$ cat src/rtl/pwm_pkg.sv
// rtl/pwm_pkg.sv - shared types and constants for the pwm ramp sequencer
package pwm_pkg;

    localparam int N_DEF = 16;
    localparam int D_DEF = 24;

    // Duty value that keeps the accumulator generator low; truncated to N bits at use.
    localparam logic [31:0] DUTY_PARK = 32'hFFFF_FFFF;

    typedef enum logic [2:0] {
        ST_IDLE    = 3'd0,
        ST_RISE    = 3'd1,
        ST_HOLD_HI = 3'd2,
        ST_FALL    = 3'd3,
        ST_HOLD_LO = 3'd4
    } pwm_state_e;

endpackage

$ cat src/rtl/pwm_dwell_timer.sv
// rtl/pwm_dwell_timer.sv - loadable down-counter timing ramp steps and holds
module pwm_dwell_timer
    import pwm_pkg::*;
#(
    parameter int D = D_DEF
) (
    input  logic         clk,
    input  logic         rst_n,
    input  logic         load,
    input  logic [D-1:0] load_value,
    input  logic         enable,
    output logic         zero
);

    logic [D-1:0] r_count;

    // Load wins over decrement; the count parks at zero until reloaded.
    always_ff @(posedge clk or negedge rst_n) begin
        if (!rst_n) begin
            r_count <= '0;
        end else if (load) begin
            r_count <= load_value;
        end else if (enable && (r_count != '0)) begin
            r_count <= r_count - 1'b1;
        end
    end

    assign zero = (r_count == '0);

endmodule

$ cat src/rtl/pwm_ramp_ctrl.sv
// rtl/pwm_ramp_ctrl.sv - breathing-profile sequencer for the accumulator pwm generator
module pwm_ramp_ctrl
    import pwm_pkg::*;
#(
    parameter int N = N_DEF,
    parameter int D = D_DEF
) (
    input  logic         clk,
    input  logic         rst_n,
    input  logic         cfg_valid,
    output logic         cfg_ready,
    input  logic [N-1:0] cfg_period,
    input  logic [N-1:0] cfg_duty_min,
    input  logic [N-1:0] cfg_duty_max,
    input  logic [N-1:0] cfg_step,
    input  logic [D-1:0] cfg_dwell,
    input  logic [D-1:0] cfg_hold,
    input  logic         start,
    input  logic         stop,
    input  logic         abort,
    output logic [N-1:0] period,
    output logic [N-1:0] duty,
    output logic         busy,
    output logic         cycle_done
);

    pwm_state_e   r_state;
    pwm_state_e   w_state_nxt;

    logic [N-1:0] r_cfg_period;
    logic [N-1:0] r_cfg_min;
    logic [N-1:0] r_cfg_max;
    logic [N-1:0] r_cfg_step;
    logic [D-1:0] r_cfg_dwell;
    logic [D-1:0] r_cfg_hold;

    logic [N-1:0] r_period;
    logic [N-1:0] r_duty;
    logic         r_busy;
    logic         r_cycle_done;
    logic         r_cfg_ready;
    logic         r_stop_pending;

    logic [N-1:0] w_period_nxt;
    logic [N-1:0] w_duty_nxt;
    logic         w_done_nxt;
    logic         w_stop_pending_nxt;
    logic         w_load;
    logic [D-1:0] w_load_value;
    logic         w_zero;

    logic         w_accept;
    logic         w_start;
    logic [N-1:0] w_max_in;
    logic [N-1:0] w_step_in;
    logic [N:0]   w_sum;
    logic [N:0]   w_diff;
    logic         w_rise_sat;
    logic         w_fall_sat;

    assign w_accept   = cfg_valid & r_cfg_ready;
    assign w_start    = start & (r_state == ST_IDLE) & ~w_accept;
    assign w_max_in   = (cfg_duty_min > cfg_duty_max) ? cfg_duty_min : cfg_duty_max;
    assign w_step_in  = (cfg_step == '0) ? {{(N-1){1'b0}}, 1'b1} : cfg_step;

    // Extra bit on both sides so a step past either rail never wraps.
    assign w_sum      = {1'b0, r_duty} + {1'b0, r_cfg_step};
    assign w_diff     = {1'b0, r_duty} - {1'b0, r_cfg_step};
    assign w_rise_sat = (w_sum >= {1'b0, r_cfg_max});
    assign w_fall_sat = ($signed(w_diff) <= $signed({1'b0, r_cfg_min}));

    pwm_dwell_timer #(.D(D)) u_timer (
        .clk        (clk),
        .rst_n      (rst_n),
        .load       (w_load),
        .load_value (w_load_value),
        .enable     (1'b1),
        .zero       (w_zero)
    );

    // Configuration capture; only possible while idle, retained across runs.
    always_ff @(posedge clk or negedge rst_n) begin
        if (!rst_n) begin
            r_cfg_period <= '0;
            r_cfg_min    <= '0;
            r_cfg_max    <= '0;
            r_cfg_step   <= '0;
            r_cfg_dwell  <= '0;
            r_cfg_hold   <= '0;
        end else if (w_accept) begin
            r_cfg_period <= cfg_period;
            r_cfg_min    <= cfg_duty_min;
            r_cfg_max    <= w_max_in;
            r_cfg_step   <= w_step_in;
            r_cfg_dwell  <= cfg_dwell;
            r_cfg_hold   <= cfg_hold;
        end
    end

    // State register.
    always_ff @(posedge clk or negedge rst_n) begin
        if (!rst_n) begin
            r_state <= ST_IDLE;
        end else begin
            r_state <= w_state_nxt;
        end
    end

    // Next state, next outputs and timer reloads; each state acts when the timer reads zero.
    always_comb begin
        w_state_nxt        = r_state;
        w_period_nxt       = r_period;
        w_duty_nxt         = r_duty;
        w_done_nxt         = 1'b0;
        w_stop_pending_nxt = r_stop_pending;
        w_load             = 1'b0;
        w_load_value       = r_cfg_dwell;

        case (r_state)
            ST_IDLE: begin
                if (w_start) begin
                    w_state_nxt  = ST_RISE;
                    w_duty_nxt   = r_cfg_min;
                    w_period_nxt = r_cfg_period;
                    w_load       = 1'b1;
                end
            end
            ST_RISE: begin
                if (w_zero) begin
                    w_load = 1'b1;
                    if (w_rise_sat) begin
                        w_state_nxt  = ST_HOLD_HI;
                        w_duty_nxt   = r_cfg_max;
                        w_load_value = r_cfg_hold;
                    end else begin
                        w_duty_nxt = w_sum[N-1:0];
                    end
                end
            end
            ST_HOLD_HI: begin
                if (w_zero) begin
                    w_state_nxt = ST_FALL;
                    w_load      = 1'b1;
                end
            end
            ST_FALL: begin
                if (w_zero) begin
                    w_load = 1'b1;
                    if (w_fall_sat) begin
                        w_state_nxt  = ST_HOLD_LO;
                        w_duty_nxt   = r_cfg_min;
                        w_load_value = r_cfg_hold;
                    end else begin
                        w_duty_nxt = w_diff[N-1:0];
                    end
                end
            end
            ST_HOLD_LO: begin
                if (w_zero) begin
                    w_done_nxt = 1'b1;
                    if (r_stop_pending || stop) begin
                        w_state_nxt = ST_IDLE;
                    end else begin
                        w_state_nxt = ST_RISE;
                        w_load      = 1'b1;
                    end
                end
            end
            default: begin
                w_state_nxt = ST_IDLE;
            end
        endcase

        if (r_state != ST_IDLE) begin
            if (stop) begin
                w_stop_pending_nxt = 1'b1;
            end
            if (abort) begin
                w_state_nxt = ST_IDLE;
                w_done_nxt  = 1'b0;
            end
        end

        // Every path into idle parks the generator and drops any pending stop.
        if (w_state_nxt == ST_IDLE) begin
            w_period_nxt       = '0;
            w_duty_nxt         = N'(DUTY_PARK);
            w_stop_pending_nxt = 1'b0;
        end
    end

    // Registered outputs.
    always_ff @(posedge clk or negedge rst_n) begin
        if (!rst_n) begin
            r_period       <= '0;
            r_duty         <= N'(DUTY_PARK);
            r_busy         <= 1'b0;
            r_cycle_done   <= 1'b0;
            r_cfg_ready    <= 1'b1;
            r_stop_pending <= 1'b0;
        end else begin
            r_period       <= w_period_nxt;
            r_duty         <= w_duty_nxt;
            r_busy         <= (w_state_nxt != ST_IDLE);
            r_cycle_done   <= w_done_nxt;
            r_cfg_ready    <= (w_state_nxt == ST_IDLE);
            r_stop_pending <= w_stop_pending_nxt;
        end
    end

    assign period     = r_period;
    assign duty       = r_duty;
    assign busy       = r_busy;
    assign cycle_done = r_cycle_done;
    assign cfg_ready  = r_cfg_ready;

endmodule

$ cat config.mk
export PLATFORM = ihp-sg13g2
export DESIGN_NAME = pwm_ramp_ctrl
export DESIGN_NICKNAME = d
export VERILOG_FILES = /design/src/rtl/pwm_pkg.sv /design/src/rtl/pwm_dwell_timer.sv /design/src/rtl/pwm_ramp_ctrl.sv
export SDC_FILE = /design/constraint.sdc
export NUM_CORES = 1
export LEC_CHECK = 0
export BUFFER_PORTS_ARGS = -buffer_cell sg13g2_buf_2
export CORE_ASPECT_RATIO = 0.5
export CORE_MARGIN = 22
export CORE_UTILIZATION = 64
export CTS_CLUSTER_SIZE = 7
export DETAILED_ROUTE_END_ITERATION = 16
export GPL_TIMING_DRIVEN = 0
export PLACE_DENSITY = 0.88
export SYNTH_ARGS = -nofsm -noshare
export SYNTH_HDL_FRONTEND = slang
export SYNTH_SLANG_ARGS = --single-unit
$ cat constraint.sdc
create_clock -name clk -period 6.8 [get_ports clk]
set_input_delay 0.34 -clock clk [delete_from_list [all_inputs] [get_ports clk]]
set_output_delay 0.34 -clock clk [all_outputs]
set_load 0.01 [all_outputs]
==> results of run 1 <==
==> layout make-up <==
cell class | instances | area, µm² | share of cell area
clock buffers | 49 | 1500 | 0.0607
multi-input cells | 1003 | 11200 | 0.452
clock inverters | 15 | 81.6 | 0.00330
repair buffers | 239 | 2010 | 0.0812
plain buffers | 99 | 1020 | 0.0410
inverters | 71 | 396 | 0.0160
flip-flops and latches | 175 | 8570 | 0.346
==> final timing paths <==
kind,from,endpoint,slack [ns],cells after the start
min reg2reg,r_cfg_period[14],period[14],0.29,2
max in group asynchronous,rst_n,r_cfg_dwell[9],5.68,5
min in group asynchronous,rst_n,r_cfg_min[11],0.50,3
min,abort,r_state[2],0.12,2
max,r_cfg_step[0],u_timer.r_count[8],2.38,22
max reg2reg,r_cfg_step[0],u_timer.r_count[8],2.38,22
==> synth_stat cells, types with 28 or more instances <==
cell type,n
a21oi_1,95
nand2_1,137
nor3_1,41
inv_1,68
buf_1,65
nand2b_1,31
a22oi_1,29
mux2_1,144
a21o_1,44
o21ai_1,90
xor2_1,28
dfrbpq_1,175
nor2_1,96
a221oi_1,35
nor4_1,29
nand3_1,38
==> through the flow <==
stage,cells,hold slack [ns],util
floorplan,1348,0.262,-
global route,1651,0.104,0.773
CTS,1651,0.110,0.773
detailed placement,1587,0.288,0.724
global placement,1500,0.272,0.704
finish,1651,0.122,0.773
==> cells by family after synthesis <==
kind of cell,share of synthesized area
buffers and inverters,0.0667
and+or+nand+nor,0.218
AOI/OAI and AO/OA,0.151
DFF,0.405
muxes,0.123
xor gates and xnor gates,0.0363
==> state kept, by name, summed over array words and instances (netlist names) <==
register and count:
duty 16, r_stop_pending 1, period 16, r_cfg_step 16
r_cfg_period 16, cfg_ready 1, cycle_done 1, busy 1
r_cfg_min 16, r_cfg_hold 24, r_cfg_max 16, r_state 3
r_cfg_dwell 24, u_timer.r_count 24
==> layer usage <==
metal	vias up	track usage
Metal5	-	0
Metal4	15	0.0228
Metal3	893	0.188
Metal2	5603	0.375
Metal1	5502	-
==> where the power goes <==
| part | switching, mW | internal, mW | total (mW) |
|---|---|---|---|
| clock | 0.367 | 0.705 | 1.07 |
| combinational | 1.51 | 1.03 | 2.54 |
| sequential | 0.173 | 1.94 | 2.12 |
==> critical path: stages (launching register included) <==
cell	delay [ns]
dfrbpq_1	0.21
buf_8	0.09
buf_1	0.19
nor2b_2	0.22
a21oi_1	0.21
a221oi_1	0.31
nor4_2	0.13
nor3_1	0.18
xnor2_1	0.14
a221oi_1	0.17
nand3b_1	0.23
a221oi_1	0.19
nor4_1	0.09
o21ai_1	0.23
nand3_1	0.20
a21oi_2	0.15
or4_1	0.14
nand4_1	0.19
a21oi_2	0.26
buf_8	0.15
buf_1	0.24
mux2_1	0.24
a21o_1	0.14
==> flow_summary.ini, run 1 <==
[layout]
final_common_cell = dfrbpq_1
drive_above_1_share = 0.163
synthToLayoutAreaGrowth_pct = 17.0
fin_area_um2 = 24800
final_cell_mix = 175 x dfrbpq_1, 166 x buf_2, 152 x buf_1, 144 x mux2_1, 137 x nand2_1
layout.nets = 1756
diodes = 0
fillers = 1300

[routing]
ant_nets = 0
wl_metal3_um = 21400
drt_first_iter_violations = 1152
dr.pass1.iters = 5
wl_metal4_um = 6120
top_layer = Metal5
vias_per_cell = 7.28
drcViolationCount = 0
vias = 12000
totalWireLength_um = 55700
wl_metal2_um = 28000
routedWlPerCell_um = 33.7

[floorplanning]
die_w_um = 301
die_area_um2 = 52000
start_util = 0.661
io_pins = 153
fp-row-count = 33
fp.coreArea_um2 = 32000
dieHeight_um = 173
taps = 0

[synth]
synth_cells = 1348
synth_nets = 1466
yosysSeqAreaShare = 0.405
ys_types = 39
synth_top_area_frac = 0.405
avgSynthCellArea_um2 = 15.7
ys.flop_type = dfrbpq_1
ys_top_cells_by_area = dfrbpq_1 40%, mux2_1 12%, nand2_1 4.7%
yosys_warnings = 1
ys_ff_latch = 175
yosysTopAreaCell = dfrbpq_1
syn_area_um2 = 21200

[sta]
period_share = 0.650
relSlewSlack = 0.855
fanout_violations = 1
finalSetupViolations = 0
rsz0062_at_grt = false
worst_slack_ns = 2.38
finalMaxSlewViolations = 0
fin_worst_skew_ns = 0.00804
max_freq_mhz = 226
fin_crit_ns = 4.42
tightestPinTransition_ns = 0.363
setup_tns_ns = 0
hold_violations = 0

[global_routing]
grt_pass1_vias = 11400
grt_max_degree = 17
antenna_found_initial = 0
grt_pass1_wl_um = 83300
grt_use_total = 0.140
grt_overflow_total = 0

[clock_tree]
cts-resized-gates = 0
hold_buffers = 0
root_buffer = buf_8
cts_buffers = 49
cts_setup_buffers = 0
clock_latency_ns = 0.38
htree_num_levels = 5
clockBufferDepth = 3
tritoncts = built
cts_sinks = 175
clkTransAtPathRegs_ns = 0.03

[critical_path]
cp-start-kind = register
crit_path_end_kind = register
critPathKind = reg -> reg
worstPathArrival_ns = 4.67
required_ns = 7.05
path_max_fanout = 8

[hold_path]
min_path_type = in -> reg

[power]
fin_total_pwr_mw = 5.73
p_leak_nw = 647
irDropWorstVdd_uv = 6470
powerDensity_nw_per_um2 = 231

[job]
cap_viol_max_count = 0

[outcome]
violations = max-fanout violations
status = finished, violations left

[placed_design]
dpl_worst_slack_ns = 2.71
post-dp-hpwl_um = 42500
routabilityCongestion = 0.542
detailed_place.area_um2 = 23200
portBuffers = 152
(Power assumes the default switching activity.)
==> run 2: changes to the inputs <==
Settings changed: CORE_UTILIZATION 64 to 54, PLACE_DENSITY 0.88 to 0.79.
Clock period 6.8 ns to 3.9 ns, I/O delays scaled along.
==> run 2 against run 1 <==
The flow still finishes with violations (max-fanout violations). Register-to-register slack worse by 2.3 ns. Largest cell class unchanged. Die area up 15%. Clock-buffer cell count did not move. Sequential power is 74% higher. Via count decreased by 2.3%.
==> flow_summary.ini, run 2 (synthesis gave the netlist of run 1 again) <==
[critical_path]
crit_path_start = r_cfg_step[0]
r2r-end = period[2]
rrSetupSlack_ns = 0.13
cp-start-kind = register
worstReg2RegStart = r_cfg_step[0]
path_max_fanout = 8
worstPathArrival_ns = 3.92
required_ns = 4.05
crit_path_end_kind = register
r2r_cells = 27
critPathKind = reg -> reg

[routing]
top_layer = Metal5
vias = 11700
routedWlPerCell_um = 32.5
dr.pass1.iters = 5
wl_metal3_um = 21900
totalWireLength_um = 54500
drcViolationCount = 0
wl_metal4_um = 4770
ant_nets = 0
drt_first_iter_violations = 843
wl_metal2_um = 27700
vias_per_cell = 6.99

[floorplanning]
fp-row-count = 36
io_pins = 153
taps = 0
die_w_um = 324
start_util = 0.556
die_area_um2 = 59600
dieHeight_um = 184
fp.coreArea_um2 = 38100

[clock_tree]
clock_latency_ns = 0.30
cts_buffers = 49
tritoncts = built
clkTransAtPathRegs_ns = 0.02
root_buffer = buf_16
cts_sinks = 175
hold_buffers = 0
htree_num_levels = 5
clockBufferDepth = 3

[global_routing]
grt_pass1_vias = 11200
grt_pass1_wl_um = 81200
grt_overflow_total = 0
antenna_found_initial = 0
grt_use_total = 0.117
grt_max_degree = 17

[layout]
layout.nets = 1785
drive_above_1_share = 0.180
synthToLayoutAreaGrowth_pct = 22.2
diodes = 0
fin_area_um2 = 25900
reg_top3 = r_cfg_dwell: 24 flops, r_cfg_hold: 24 flops, u_timer.r_count: 24 flops
final_common_cell = buf_2
final_cell_mix = 180 x buf_2, 175 x dfrbpq_1, 159 x buf_1, 144 x mux2_1, 137 x nand2_1

[power]
irDropWorstVdd_uv = 47800
powerDensity_nw_per_um2 = 415
fin_total_pwr_mw = 10.7
p_leak_nw = 980

[sta]
fanout_violations = 1
tightestPinTransition_ns = 0.346
relSlewSlack = 0.862
fin_worst_skew_ns = 0.0117
max_freq_mhz = 265
finalSetupViolations = 0
worst_slack_ns = 0.131
hold_violations = 0
period_share = 0.966
fin_crit_ns = 3.77
finalMaxSlewViolations = 0

[outcome]
status = finished, violations left
violations = max-fanout violations

[placed_design]
detailed_place.area_um2 = 23200
routabilityCongestion = 0.514
dpl_worst_slack_ns = -0.165
post-dp-hpwl_um = 41800
portBuffers = 152

[hold_path]
min_path_type = in -> reg
hold_path_startpoint = cfg_step[4]
hold_depth = 3
min_to = r_cfg_step[4]

[job]
cap_viol_max_count = 0
[run 2: changes by cell type in the layout (fill, tap and decap cells not counted), sizes merged]
cell  change
buf      +29
[run 2: stage by stage]
stage | cells | util | hold WS, ns | TNS (ns)
global placement | 1500 | 0.592 | 0.275 | 0
global route | 1680 | 0.679 | 0.0381 | -0.536
CTS | 1653 | 0.670 | 0.0362 | 0
finish | 1680 | 0.679 | 0.0768 | 0
floorplan | 1348 | - | 0.251 | 0
detailed placement | 1585 | 0.608 | 0.287 | -4.06
[run 2: what timing repair did]
action / 4_1_cts / 5_1_grt
pin swaps: 3 / 29
setup buffers: 4 / 27
resized for setup: 6 / 27
endpoints found under the setup margin: 44 / 58
cloned: 0 / 0
[run 2: worst max-delay path by stage]
stage	cells past startpoint	end
global placement	20	u_timer.r_count[19]
CTS	27	duty[4]
global route	29	u_timer.r_count[19]
finish	27	period[2]
floorplan	24	u_timer.r_count[11]
detailed placement	27	u_timer.r_count[6]
[run 2: layer usage]
layer | GRT usage | up-vias
Metal1 | - | 5567
Metal2 | 0.304 | 5456
Metal3 | 0.169 | 697
Metal4 | 0.0103 | 20
Metal5 | 0 | -
[run 2: critical path: stages (launching register included)]
cell and delay, ns:
dfrbpq_1 0.18, buf_8 0.08, buf_2 0.11, nor2b_2 0.16, a21oi_2 0.13, a221oi_1 0.26, nor4_2 0.10, nor4_2 0.12
buf_2 0.13, nor4_2 0.06, buf_4 0.09, nor4_2 0.20, buf_2 0.14, nor4_1 0.04, o21ai_1 0.13, nand4_1 0.22
nor2b_1 0.15, nor2_1 0.10, a21oi_2 0.13, or4_1 0.23, nand3_1 0.05, buf_2 0.16, a21oi_2 0.12, a21o_1 0.15
buf_8 0.10, buf_8 0.08, buf_4 0.11, a21oi_1 0.10
[run 2: final cells by class]
| type | count | area, µm² |
|---|---|---|
| inverters | 71 | 397 |
| clock buffers | 49 | 2220 |
| clock inverters | 15 | 81.6 |
| repair buffers | 268 | 2310 |
| multi-input cells | 1003 | 11300 |
| fillers | 1718 | 12200 |
| flip-flops and latches | 175 | 8570 |
| plain buffers | 99 | 1020 |
[run 2: report_power, final]
part	internal [mW]	switching (mW)
sequential	3.39	0.289
combinational	1.90	2.60
clock	1.83	0.719
==> run 3: changes to the inputs <==
Settings changed: CORE_MARGIN 22 to 17.
==> run 3 against run 2 <==
The run still ends with max-fanout violations unresolved. Clock skew is 0.0016 ns lower. Sequential power hardly changed. Utilization is 0.46 points higher. Non-clock buffer count is 11 higher. Power is 0.60% higher. Sequential share of layout area is 0.16 points lower. Combinational power is 2% higher. Critical path depth stayed put. Critical path type unchanged. Critical endpoint is now duty[9]. Largest power group unchanged. Highest routed layer unchanged.
==> flow_summary.ini, run 3 (synthesis gave the netlist of run 1 again) <==
[outcome]
status = finished, violations left
violations = max-fanout violations

[clock_tree]
root_buffer = buf_16
cts_sinks = 175
cts_buffers = 49
tritoncts = built
clkTransAtPathRegs_ns = 0.02
hold_buffers = 0
clock_latency_ns = 0.29
htree_num_levels = 5
clockBufferDepth = 3

[routing]
vias_per_cell = 6.93
wl_metal2_um = 27600
vias = 11700
routedWlPerCell_um = 31.6
wl_metal4_um = 4430
ant_nets = 0
top_layer = Metal5
dr.pass1.iters = 5
totalWireLength_um = 53400
drcViolationCount = 0
drt_first_iter_violations = 973
wl_metal3_um = 21300

[critical_path]
r2r_cells = 27
slowest_delay_ns = 0.27
r2r-end = duty[9]
path_buf_inv = 9
required_ns = 4.06
path_delay_family = simple AND/OR/NAND/NOR gates
worstPathArrival_ns = 3.95
cp-start-kind = register
worstReg2RegStart = r_cfg_step[0]
critPathKind = reg -> reg
rrSetupSlack_ns = 0.11
path_max_fanout = 8
critPathSlowestCell = nor3_2
crit_path_end_kind = register

[placed_design]
portBuffers = 152
routabilityCongestion = 0.474
post-dp-hpwl_um = 40600
post-place-cells = 1586
dpl_worst_slack_ns = -0.193

[floorplanning]
fp.coreArea_um2 = 38000
die_w_um = 314
die_area_um2 = 54600
fp-row-count = 36
dieHeight_um = 174
start_util = 0.557
io_pins = 153
taps = 0

[layout]
post-route-util = 0.684
drive_above_1_share = 0.182
final_common_cell = buf_2
reg_top3 = r_cfg_dwell: 24 flops, r_cfg_hold: 24 flops, u_timer.r_count: 24 flops
fillers = 1766
finalNonFillerCells = 1691
layout.nets = 1796
synthToLayoutAreaGrowth_pct = 22.8
final_cell_mix = 177 x buf_2, 175 x dfrbpq_1, 169 x buf_1, 144 x mux2_1, 137 x nand2_1
diodes = 0

[global_routing]
antenna_found_initial = 0
grt_pass1_wl_um = 80500
grt_overflow_total = 0
grt_pass1_vias = 11200
grt_use_total = 0.125
grt_max_degree = 17

[power]
p_seq_frac = 0.341
pwr-share-comb = 0.423
fin_total_pwr_mw = 10.8
powerDensity_nw_per_um2 = 415
internal_power_mw = 7.17
p_leak_nw = 953
p_sw_mw = 3.62
p_sw_frac = 0.336
irDropWorstVdd_uv = 9660
pwr-share-clk = 0.236

[sta]
hold_violations = 0
tightestPinTransition_ns = 0.356
fin_worst_skew_ns = 0.0102
finalSetupViolations = 0
fanout_violations = 1
period_share = 0.972
worst_slack_ns = 0.109
max_freq_mhz = 264
setup_tns_ns = 0
fin_crit_ns = 3.79
finalMaxSlewViolations = 0
relSlewSlack = 0.858

[hold_path]
hold_depth = 2
min_path_type = in -> reg
hold_path_startpoint = abort
min_to = r_state[2]

[job]
cap_viol_max_count = 0
[run 3: per-stage QoR]
step                cell area, µm²  hold slack (ns)
finish                       26000           0.0691
CTS                          25600           0.0474
global placement             22500            0.275
detailed placement           23200            0.288
floorplan                    21200            0.251
global route                 26000           0.0438
[run 3: metal layers]
layer / track usage / vias to the layer above
Metal1: - / 5588
Metal2: 0.325 / 5467
Metal3: 0.183 / 637
Metal4: 0.00908 / 21
Metal5: 0 / -
[run 3: worst max path at each step]
stage / startpoint / endpoint / cells past startpoint
global placement: r_cfg_step[0] / u_timer.r_count[19] / 20
CTS: r_cfg_step[0] / duty[9] / 25
detailed placement: r_cfg_step[0] / u_timer.r_count[13] / 26
finish: r_cfg_step[0] / duty[9] / 27
floorplan: r_cfg_step[1] / u_timer.r_count[11] / 24
global route: duty[4] / duty[9] / 29
[run 3: cell type report]
type | count | area [µm²] | share of cell area
multi-input cells | 1003 | 11300 | 0.434
flip-flops and latches | 175 | 8570 | 0.330
repair buffers | 280 | 2400 | 0.0925
clock buffers | 49 | 2220 | 0.0855
plain buffers | 98 | 1030 | 0.0396
inverters | 71 | 397 | 0.0153
clock inverters | 15 | 81.6 | 0.00314
[run 3: worst reg2reg max path, stage by stage (launching register included)]
cell,delay (ns)
dfrbpq_1,0.18
buf_8,0.08
buf_4,0.11
nor2b_2,0.17
a21oi_2,0.11
buf_1,0.11
a21oi_2,0.11
o21ai_1,0.17
or4_1,0.24
nand3_1,0.08
a221oi_1,0.11
nor3_2,0.27
buf_1,0.14
a221oi_1,0.04
or3_1,0.20
xor2_1,0.09
buf_2,0.12
nand2_1,0.09
o21ai_1,0.18
a21o_1,0.17
nand3_1,0.11
buf_4,0.15
a21oi_2,0.12
a21o_1,0.15
buf_8,0.10
buf_8,0.08
buf_4,0.13
nor2_1,0.08
[run 3: power groups by stage]
stage | logic, mW | clock network, mW | registers [mW]
after floorplan | 3.06 | 0 | 3.60
after global placement | 3.92 | 0 | 3.66
after detailed placement | 4.18 | 0 | 3.68
after CTS | 4.25 | 2.55 | 3.67
after global routing | 4.96 | 2.64 | 3.73
final | 4.57 | 2.55 | 3.68
[run 3: what timing repair did]
action / in CTS / in global routing
pin swaps: 6 / 32
setup buffers: 7 / 35
resized for setup: 7 / 34
endpoints found under the setup margin: 44 / 58
